### src/rtl/lcd_text_writer_if.sv
// rtl/lcd_text_writer_if.sv - keyboard-side and LCD-side signals of the text writer
interface lcd_text_writer_if;
  logic [7:0] char_in;
  logic       char_valid;
  logic       lcd_busy;
  logic [8:0] lcd_data;
  logic       lcd_data_ready;
  logic       cursor_row;
  logic [4:0] cursor_col;
  logic       overflow;

  // The text writer itself
  modport slave (
    input  char_in, char_valid, lcd_busy,
    output lcd_data, lcd_data_ready, cursor_row, cursor_col, overflow
  );

  // Keyboard decoder plus LCD controller, seen from the writer's neighbours
  modport master (
    output char_in, char_valid, lcd_busy,
    input  lcd_data, lcd_data_ready, cursor_row, cursor_col, overflow
  );
endinterface

### src/rtl/lcd_text_writer.sv
// rtl/lcd_text_writer.sv - buffers ASCII codes and sequences 9-bit LCD words with cursor tracking
module lcd_text_writer #(
  parameter int COLS       = 16,
  parameter int FIFO_DEPTH = 8
) (
  input  logic               clock,
  input  logic               internal_reset,
  lcd_text_writer_if.slave   bus
);

  localparam int              AW      = $clog2(FIFO_DEPTH);
  localparam logic [AW:0]     L_DEPTH = (AW+1)'(FIFO_DEPTH);
  localparam logic [5:0]      L_COLS  = 6'(COLS);

  typedef enum logic [2:0] {
    S_INIT_HI, S_INIT_LO, S_IDLE, S_SEND, S_WAIT_HI, S_WAIT_LO
  } state_t;

  state_t          r_state;
  logic [7:0]      r_fifo [FIFO_DEPTH];
  logic [AW-1:0]   r_wr_ptr, r_rd_ptr;
  logic [AW:0]     r_count;
  logic            r_overflow;
  logic [8:0]      r_w0, r_w1, r_w2;
  logic [1:0]      r_nwords, r_idx;
  logic [8:0]      r_lcd_data;
  logic            r_ready;
  logic            r_row;
  logic [4:0]      r_col;

  logic            w_full, w_push, w_pop;
  logic [7:0]      w_code;
  logic [5:0]      w_col_inc;
  logic [1:0]      w_n;
  logic [8:0]      w_w0, w_w1, w_w2, w_cur;
  logic            w_nrow;
  logic [4:0]      w_ncol;
  logic [7:0]      w_addr;

  // Fullness uses the count before this edge, so a same-edge pop never frees a slot
  assign w_full = (r_count == L_DEPTH);
  assign w_push = bus.char_valid && !w_full;
  assign w_pop  = (r_state == S_IDLE) && (r_count != '0);
  assign w_code = r_fifo[r_rd_ptr];

  assign bus.lcd_data       = r_lcd_data;
  assign bus.lcd_data_ready = r_ready;
  assign bus.cursor_row     = r_row;
  assign bus.cursor_col     = r_col;
  assign bus.overflow       = r_overflow;

  // Character storage; contents need no reset since pointers define validity
  always_ff @(posedge clock) begin
    if (w_push) r_fifo[r_wr_ptr] <= bus.char_in;
  end

  // FIFO pointers, occupancy and the sticky overflow flag
  always_ff @(posedge clock or posedge internal_reset) begin
    if (internal_reset) begin
      r_wr_ptr   <= '0;
      r_rd_ptr   <= '0;
      r_count    <= '0;
      r_overflow <= 1'b0;
    end else begin
      if (w_push) r_wr_ptr <= r_wr_ptr + AW'(1);
      if (w_pop)  r_rd_ptr <= r_rd_ptr + AW'(1);
      if (bus.char_valid && w_full) r_overflow <= 1'b1;
      case ({w_push, w_pop})
        2'b10:   r_count <= r_count + (AW+1)'(1);
        2'b01:   r_count <= r_count - (AW+1)'(1);
        default: r_count <= r_count;
      endcase
    end
  end

  // Translate the head code into up to three LCD words and the resulting cursor
  always_comb begin
    w_n       = 2'd0;
    w_w0      = 9'h000;
    w_w1      = 9'h000;
    w_w2      = 9'h000;
    w_nrow    = r_row;
    w_ncol    = r_col;
    w_col_inc = {1'b0, r_col} + 6'd1;
    w_addr    = 8'h00;
    if (w_code >= 8'h20 && w_code <= 8'h7E) begin
      w_w0 = {1'b1, w_code};
      if (w_col_inc == L_COLS) begin
        // Row 0 wraps to row 1; row 1 wraps by clearing the screen
        w_n    = 2'd2;
        w_w1   = r_row ? 9'h001 : 9'h0C0;
        w_nrow = ~r_row;
        w_ncol = 5'd0;
      end else begin
        w_n    = 2'd1;
        w_ncol = w_col_inc[4:0];
      end
    end else if (w_code == 8'h0D) begin
      w_n    = 2'd1;
      w_w0   = r_row ? 9'h001 : 9'h0C0;
      w_nrow = ~r_row;
      w_ncol = 5'd0;
    end else if (w_code == 8'h08 && r_col != 5'd0) begin
      // Move back, blank the cell, then park the cursor on it again
      w_ncol = r_col - 5'd1;
      w_addr = {1'b1, r_row, 1'b0, w_ncol};
      w_n    = 2'd3;
      w_w0   = {1'b0, w_addr};
      w_w1   = 9'h120;
      w_w2   = {1'b0, w_addr};
    end
  end

  // Select the pending word for the current list position
  always_comb begin
    case (r_idx)
      2'd0:    w_cur = r_w0;
      2'd1:    w_cur = r_w1;
      default: w_cur = r_w2;
    endcase
  end

  // Sequencer: init handshake, pop/decode, and busy-paced word delivery
  always_ff @(posedge clock or posedge internal_reset) begin
    if (internal_reset) begin
      r_state    <= S_INIT_HI;
      r_w0       <= 9'h000;
      r_w1       <= 9'h000;
      r_w2       <= 9'h000;
      r_nwords   <= 2'd0;
      r_idx      <= 2'd0;
      r_lcd_data <= 9'h000;
      r_ready    <= 1'b0;
      r_row      <= 1'b0;
      r_col      <= 5'd0;
    end else begin
      r_ready <= 1'b0;
      case (r_state)
        S_INIT_HI: if (bus.lcd_busy)  r_state <= S_INIT_LO;
        S_INIT_LO: if (!bus.lcd_busy) r_state <= S_IDLE;
        S_IDLE: begin
          if (w_pop) begin
            r_row    <= w_nrow;
            r_col    <= w_ncol;
            r_w0     <= w_w0;
            r_w1     <= w_w1;
            r_w2     <= w_w2;
            r_nwords <= w_n;
            r_idx    <= 2'd0;
            if (w_n != 2'd0) r_state <= S_SEND;
          end
        end
        S_SEND: begin
          if (!bus.lcd_busy) begin
            r_lcd_data <= w_cur;
            r_ready    <= 1'b1;
            r_state    <= S_WAIT_HI;
          end
        end
        S_WAIT_HI: if (bus.lcd_busy) r_state <= S_WAIT_LO;
        S_WAIT_LO: begin
          if (!bus.lcd_busy) begin
            if (r_idx + 2'd1 < r_nwords) begin
              r_idx   <= r_idx + 2'd1;
              r_state <= S_SEND;
            end else begin
              r_state <= S_IDLE;
            end
          end
        end
        default: r_state <= S_INIT_HI;
      endcase
    end
  end

endmodule

### src/flat_wrapper.sv
// flat-port wrapper written by rule: the top's interface ports become plain ports
module lcd_text_writer_flat 
#(
  parameter int COLS       = 16,
  parameter int FIFO_DEPTH = 8
)
  (clock, internal_reset, bus_char_in, bus_char_valid, bus_lcd_busy, bus_lcd_data, bus_lcd_data_ready, bus_cursor_row, bus_cursor_col, bus_overflow);
  lcd_text_writer_if bus_i ();
  input  logic clock;
  input  logic internal_reset;
  input wire logic [$bits(bus_i.char_in)-1:0] bus_char_in;
  input wire logic [$bits(bus_i.char_valid)-1:0] bus_char_valid;
  input wire logic [$bits(bus_i.lcd_busy)-1:0] bus_lcd_busy;
  output wire logic [$bits(bus_i.lcd_data)-1:0] bus_lcd_data;
  output wire logic [$bits(bus_i.lcd_data_ready)-1:0] bus_lcd_data_ready;
  output wire logic [$bits(bus_i.cursor_row)-1:0] bus_cursor_row;
  output wire logic [$bits(bus_i.cursor_col)-1:0] bus_cursor_col;
  output wire logic [$bits(bus_i.overflow)-1:0] bus_overflow;
  assign bus_i.char_in = bus_char_in;
  assign bus_i.char_valid = bus_char_valid;
  assign bus_i.lcd_busy = bus_lcd_busy;
  assign bus_lcd_data = bus_i.lcd_data;
  assign bus_lcd_data_ready = bus_i.lcd_data_ready;
  assign bus_cursor_row = bus_i.cursor_row;
  assign bus_cursor_col = bus_i.cursor_col;
  assign bus_overflow = bus_i.overflow;
  lcd_text_writer #(.COLS(COLS), .FIFO_DEPTH(FIFO_DEPTH)) u_core (.clock(clock), .internal_reset(internal_reset), .bus(bus_i));
endmodule
### config.mk
export PLATFORM = ihp-sg13g2
export DESIGN_NAME = lcd_text_writer_flat
export DESIGN_NICKNAME = d
export VERILOG_FILES = /design/src/rtl/lcd_text_writer_if.sv /design/src/rtl/lcd_text_writer.sv /design/src/flat_wrapper.sv
export SDC_FILE = /design/constraint.sdc
export NUM_CORES = 1
export LEC_CHECK = 0
export BUFFER_PORTS_ARGS = -buffer_cell sg13g2_buf_4
export CORE_MARGIN = 20
export CORE_UTILIZATION = 50
export DETAILED_ROUTE_END_ITERATION = 16
export GPL_TIMING_DRIVEN = 0
export PLACE_DENSITY = 0.7
export SLEW_MARGIN = 20
export SYNTH_ARGS = -nofsm -noshare
export SYNTH_HDL_FRONTEND = slang
export SYNTH_SLANG_ARGS = --single-unit
### constraint.sdc
create_clock -name clock -period 3.5 [get_ports clock]
set_input_delay 0.7 -clock clock [delete_from_list [all_inputs] [get_ports clock]]
set_output_delay 0.7 -clock clock [all_outputs]
set_load 0.01 [all_outputs]
==> metrics.md, run 1 <==
| Metric | Value |
|---|---|
| Status | `complete, but fails checks` |
| Failing checks | `fanout limit` |
| DR DRC count | `0` |
| Setup_tns | `0 ps` |
| Switching Share | `23.9%` |
| Buffers on Ports | `20` |
| Number of filler cells placed in the layout | `944` |
| Finished Core Util | `63.9%` |
| Leak | `0.555 µW` |
| Initial antenna violation count | `0` |
| P per Cell Area | `513 nW/µm²` |
| Dominant synthesized flop cell | `dfrbpq_1` |
| CP Class | `reg -> reg` |
| DR vias/cell | `6.09` |
| Metal2 Use GR | `19.4%` |
| Max-fanout violation count | `1` |
| Final period util | `88.8%` |
| Die W | `183 µm` |
| First-pass GRT wire length | `28.5 mm` |
| Startpoint Class | `flip-flop` |
| Crit Path Max Fanout | `8` |
| Hold WC Path Type | `reg -> reg` |
| Cell variety after synth | `35` |
| Clk sinks | `116` |
| Commonest cells in the netlist | `116 x dfrbpq_1, 77 x mux2_1, 35 x nand2_1` |
| Flop pwr share | `42.6%` |
| Max Clock Freq | `322 MHz` |
| Placer Congestion | `0.475` |
| Synth Instances | `474` |
| Power consumption | `6550 µW` |
| Site row count | `37` |
| Worst-Skew Late Latency | `360 ps` |
| Unrepaired setup endpoints after global routing | `false` |
| Die footprint | `33600 µm²` |
| Number of routed nets with antenna violations | `0` |
| Post_cts resized | `0` |
| Synth area leaders | `dfrbpq_1 55%, mux2_1 14%, mux4_1 5.9%` |
| Synth warn | `1` |
| CTS Hold Buffers Added | `0` |
| TritonCTS Buffers | `49` |
| GRT Residual Overflow | `0` |
| Sequential fraction of the synthesis area | `55.3%` |
| CTS tree | `built` |
| Layout cell share with drive strength beyond 1 | `14.2%` |
| Clock share of power | `28.9%` |
| Setup Fix Bufs, Post-CTS | `0` |
| Reg clk slew, reported paths | `20 ps` |
| Routed wire length | `17.8 mm` |
| # diodes | `0` |
| Synth Area per Inst | `21.7 µm²` |
| Combinational group share of total power | `28.5%` |
| Final slew viol count | `0` |
| Core Region | `20000 µm²` |
| Initial Utilization | `51.4%` |
| Synth Register Bits | `116` |
| Top-area cell type share of the netlist area | `55.3%` |
| Tap cells | `0` |
| Clock Path Buffers | `3` |
| Tmin final | `3110 ps` |
| Transition time of the tightest slew-check pin | `453 ps` |
| Metal4 GRT Util | `0.403%` |
| Dpl hpwl | `12.4 mm` |
| Pre-Repair DR Iteration Count | `4` |
| I/O pin total | `29` |
| Nature of the critical path endpoint | `flip-flop` |
| DR iter-0 viols | `170` |
| H-tree levels | `5` |
| Top-count cell post-synth | `dfrbpq_1` |
| FF/Latch Area | `5680 µm²` |
| Worst Path Arrival | `3350 ps` |
| Largest net degree at the start of global routing | `17` |
| NetSw | `1570 µW` |
| DIE HEIGHT | `183 µm` |
| Nets | `645` |
| VDD IR max | `0.00690 V` |
| GRT Util Overall | `7.45%` |
| Vias in the first global route | `4168` |
| Synth Cell Area | `10300 µm²` |
| Max Cap Violations | `0` |
| GR peak layer | `Metal2` |
| Root buf cell | `buf_8` |
| Critical Path RT | `3740 ps` |
| Hold Vio Cnt, Final | `0` |
| Slew headroom | `81.9%` |
| Multi-input logic area | `4000 µm²` |
| Area growth syn-to-layout | `24.3%` |
| DR vias | `3916` |
| Grt Metal3 use | `11.0%` |
| P_int | `4990 µW` |
| Largest area contributor in the synthesized netlist | `dfrbpq_1` |
| Average wire per standard cell | `27.7 µm` |
| Final setup viols | `0` |
| Clk_skew | `10.1 ps` |
final timing paths:
| path | start | to | slack [ps] | cells past startpoint |
|---|---|---|---|---|
| max | u_core.r_rd_ptr[0] | u_core.bus.cursor_col[2] | 390 | 15 |
| min reg2reg | u_core.bus.lcd_data[1] | u_core.bus.lcd_data[1] | 280 | 2 |
| min in group asynchronous | internal_reset | u_core.r_wr_ptr[1] | 690 | 3 |
| max in group asynchronous | internal_reset | u_core.r_w2[2] | 2240 | 5 |
| min | u_core.bus.lcd_data[1] | u_core.bus.lcd_data[1] | 280 | 2 |
| max reg2reg | u_core.r_rd_ptr[0] | u_core.bus.cursor_col[2] | 390 | 15 |
power by group through the flow:
stage	sequential [µW]	combinational (µW)	clock, µW
final	2790	1870	1890
after global routing	2830	2030	1980
after CTS	2790	1870	1910
after detailed placement	2810	1860	0
after global placement	2790	1750	0
after floorplan	2750	1400	0
stage by stage:
step	hold slack (ps)	area (µm²)	instances	worst slack, ps
after floorplan	263	10700	537	1680
after detailed placement	278	11200	582	402
after CTS	284	12800	643	394
after global routing	296	12800	643	179
after global placement	273	11000	557	1280
final	281	12800	643	392
placed cells by master (no fill, tap or decap), drive strengths merged, types with 16 or more instances in the layout:
cell | netlist | layout
buf | 44 | 138
dfrbpq | 116 | 116
mux2 | 83 | 83
tiehi | 1 | 64
nand2 | 35 | 35
inv | 18 | 30
o21ai | 29 | 29
a21oi | 23 | 23
nor2 | 19 | 19
mux4 | 16 | 16
flip-flops by register name (all words and copies together), names as in the netlist:
signal,count
u_core.r_idx,2
u_core.r_rd_ptr,3
u_core.r_nwords,2
u_core.bus.lcd_data_ready,1
u_core.r_w0,9
u_core.bus.cursor_row,1
u_core.bus.overflow,1
u_core.r_wr_ptr,3
u_core.r_state,3
u_core.bus.cursor_col,5
u_core.bus.lcd_data,9
u_core.r_w1,3
u_core.r_fifo,64
u_core.r_count,4
u_core.r_w2,6
metal layers:
| layer | routed length (µm) | share of wire [%] |
|---|---|---|
| Metal2 | 9730 | 55 |
| Metal4 | 613 | 3.4 |
| Metal3 | 7440 | 42 |
| Metal5 | 0 | 0 |
cell type report:
class                   count  area share, %
clock buffers              49           11.8
multi-input cells         295           31.3
plain buffers              44           3.79
flip-flops and latches    116           44.5
clock inverters            12          0.511
tie cells                  64           3.64
repair buffers             45           3.69
inverters                  18          0.767
worst max-delay path, cell delays in order (launching register included):
cell	delay, ps
dfrbpq_1	210
buf_16	90
buf_1	360
buf_16	180
buf_1	340
mux4_1	320
mux2_2	180
and4_1	110
a221oi_1	250
buf_8	140
buf_1	180
buf_8	130
buf_1	180
a22oi_1	140
nor2b_1	80
mux2_1	100
logic make-up after synthesis:
group	count (synthesis)	share of synthesized area, %
AO/OA/AOI/OAI	68	6.53
XOR/XNOR	14	1.98
buffers and inverters	62	5.67
flip-flops	116	55.3
multiplexers	99	20.7
other	1	0.0706
AND/OR/NAND/NOR	114	9.76
Note: power is estimated with default switching activity, not from simulation.
==> inputs of run 2 (changes only) <==
- BUFFER_PORTS_ARGS: -buffer_cell sg13g2_buf_4 -> unset
- DONT_BUFFER_PORTS: unset -> 1
- PLACE_DENSITY: 0.7 -> 0.68
==> run 2 against run 1 <==
Against the previous run:
- the flow still finishes with violations (fanout limit)
- sequential power about the same
- clock skew up 2.6 ps
- final area is 2.3% lower
- final cell count is 3.3% lower
- power down 1.1%
==> metrics.md, run 2 (synthesized netlist as in run 1, its figures left out) <==
| Metric | Value |
|---|---|
| Status | `complete, but fails checks (unchanged)` |
| Failing checks | `fanout limit (unchanged)` |
| Slew headroom | `82.4% (was 81.9%)` |
| Nature of the critical path endpoint | `flip-flop (unchanged)` |
| Layout cell share with drive strength beyond 1 | `11.4% (was 14.2%)` |
| Largest net degree at the start of global routing | `17 (unchanged)` |
| Hold WC Path Type | `reg -> reg (unchanged)` |
| P per Cell Area | `520 nW/µm² (was 513 nW/µm²)` |
| Area growth syn-to-layout | `21.4% (was 24.3%)` |
| Max Cap Violations | `0 (unchanged)` |
| Post_cts resized | `0 (unchanged)` |
| Startpoint Class | `flip-flop (unchanged)` |
| DR vias/cell | `6.24 (was 6.09)` |
| Clock Path Buffers | `3 (unchanged)` |
| Root buf cell | `buf_8 (unchanged)` |
| Multi-input logic area | `4000 µm² (unchanged)` |
| Setup_tns | `0 ps (unchanged)` |
| Worst-Skew Late Latency | `370 ps (was 360 ps)` |
| GRT Util Overall | `7.31% (was 7.45%)` |
| Tap cells | `0 (unchanged)` |
| Switching Share | `23.9% (about the same)` |
| Placer Congestion | `0.470 (was 0.475)` |
| Clk_skew | `12.7 ps (was 10.1 ps)` |
| DIE HEIGHT | `183 µm (unchanged)` |
| H-tree levels | `5 (unchanged)` |
| Initial Utilization | `51.4% (unchanged)` |
| P_int | `4930 µW (was 4990 µW)` |
| Site row count | `37 (unchanged)` |
| Largest register by flop count | `u_core.r_fifo (unchanged)` |
| Max Clock Freq | `325 MHz (was 322 MHz)` |
| Die W | `183 µm (unchanged)` |
| Transition time of the tightest slew-check pin | `440 ps (was 453 ps)` |
| Vias in the first global route | `4020 (was 4168)` |
| FF/Latch Area | `5680 µm² (unchanged)` |
| Hold Vio Cnt, Final | `0 (unchanged)` |
| Critical Path RT | `3740 ps (about the same)` |
| Buffers on Ports | `0 (was 20)` |
| Final period util | `88.0% (was 88.8%)` |
| Flop pwr share | `43.4% (was 42.6%)` |
| Combinational group share of total power | `27.3% (was 28.5%)` |
| Final setup viols | `0 (unchanged)` |
| Most common cell after layout, fill and taps aside | `dfrbpq_1 (unchanged)` |
| DR iter-0 viols | `234 (was 170)` |
| Number of routed nets with antenna violations | `0 (unchanged)` |
| Unrepaired setup endpoints after global routing | `false (unchanged)` |
| Pre-Repair DR Iteration Count | `4 (unchanged)` |
| Die footprint | `33600 µm² (unchanged)` |
| Core Region | `20000 µm² (unchanged)` |
| Dpl hpwl | `12.4 mm (about the same)` |
| Initial antenna violation count | `0 (unchanged)` |
| CP Class | `reg -> reg (unchanged)` |
| Clk sinks | `116 (unchanged)` |
| Worst Path Arrival | `3320 ps (was 3350 ps)` |
| Number of filler cells placed in the layout | `953 (was 944)` |
| Setup Fix Bufs, Post-CTS | `0 (unchanged)` |
| Average wire per standard cell | `28.6 µm (was 27.7 µm)` |
| Routed wire length | `17.8 mm (about the same)` |
| Leak | `0.570 µW (was 0.555 µW)` |
| Max reg flops | `64 (unchanged)` |
| VDD IR max | `0.00770 V (was 0.00690 V)` |
| First-pass GRT wire length | `27.6 mm (was 28.5 mm)` |
| Final slew viol count | `0 (unchanged)` |
| CTS tree | `built (unchanged)` |
| DR DRC count | `0 (unchanged)` |
| GRT Residual Overflow | `0 (unchanged)` |
| Commonest non-fill, non-tap cells in the layout | `116 x dfrbpq_1, 77 x mux2_1, 64 x tiehi, 56 x buf_1, 36 x buf_8 (was 116 x dfrbpq_1, 77 x mux2_1, 64 x tiehi, 57 x buf_1, 36 x buf_8)` |
| Clock share of power | `29.3% (was 28.9%)` |
| Power consumption | `6480 µW (was 6550 µW)` |
| TritonCTS Buffers | `49 (unchanged)` |
| Reg clk slew, reported paths | `20 ps (about the same)` |
| # diodes | `0 (unchanged)` |
| Max-fanout violation count | `1 (unchanged)` |
| Crit Path Max Fanout | `8 (unchanged)` |
| Tmin final | `3080 ps (was 3110 ps)` |
| Nets | `624 (was 645)` |
| DR vias | `3882 (was 3916)` |
| CTS Hold Buffers Added | `0 (unchanged)` |
| I/O pin total | `29 (unchanged)` |
| NetSw | `1550 µW (was 1570 µW)` |
[run 2: cell count changes in the layout (fill, tap and decap cells not counted), sizes merged]
cell	before	now
buf	138	117
[run 2: per-layer routing]
| layer | track usage [%] | up-vias | wire [µm] |
|---|---|---|---|
| Metal3 | 10.6 | 89 | 7310 |
| Metal5 | 0 | - | 0 |
| Metal4 | 0.350 | 0 | 665 |
| Metal1 | - | 2004 | - |
| Metal2 | 19.4 | 1789 | 9790 |
[run 2: layout make-up]
type                            instances  share of cell area (%)
Timing Repair Buffer                   24                    1.40
Multi-Input combinational cell        295                    32.1
Buffer                                 44                    3.88
Inverter                               18                   0.785
Clock inverter                         12                   0.523
Sequential cell                       116                    45.5
Tie cell                               64                    3.72
Clock buffer                           49                    12.1
[run 2: path summary, 6_finish.rpt]
kind,depth (start not counted),start,to,slack (ps)
worst min register to register,2,u_core.r_w2[6],u_core.r_w2[6],280
worst max-delay path,15,u_core.r_rd_ptr[0],u_core.bus.cursor_col[2],420
max in group asynchronous,4,internal_reset,u_core.bus.lcd_data[0],2280
worst max register to register,15,u_core.r_rd_ptr[0],u_core.bus.cursor_col[2],420
min in group asynchronous,2,internal_reset,u_core.r_rd_ptr[2],710
worst min-delay path,2,u_core.r_w2[6],u_core.r_w2[6],280
[run 2: worst max-delay path, cell delays in order (launching register included)]
cell,delay (ps)
dfrbpq_1,210
buf_16,90
buf_1,350
buf_16,170
buf_1,330
mux4_1,330
mux2_2,180
and4_1,110
a221oi_1,250
buf_8,140
buf_1,170
buf_8,120
buf_1,180
a22oi_1,140
nor2b_1,80
mux2_1,100
[run 2: per-stage QoR]
stage	util (%)	worst slack (ps)	hold WS (ps)	instances	instance area, µm²
2_1_floorplan	-	1680	263	537	10700
3_3_place_gp	53.7	1340	272	537	10700
3_5_place_dp	54.5	425	277	561	10900
4_1_cts	62.4	410	284	622	12500
5_1_grt	62.4	304	296	622	12500
6_report	62.4	422	282	622	12500
[run 2: power groups by stage]
stage	Sequential (µW)	Clock, µW	Combinational, µW
detailed placement	2840	0	1760
global route	2860	1980	1930
global placement	2810	0	1670
floorplan	2750	0	1400
CTS	2820	1910	1780
finish	2810	1900	1770
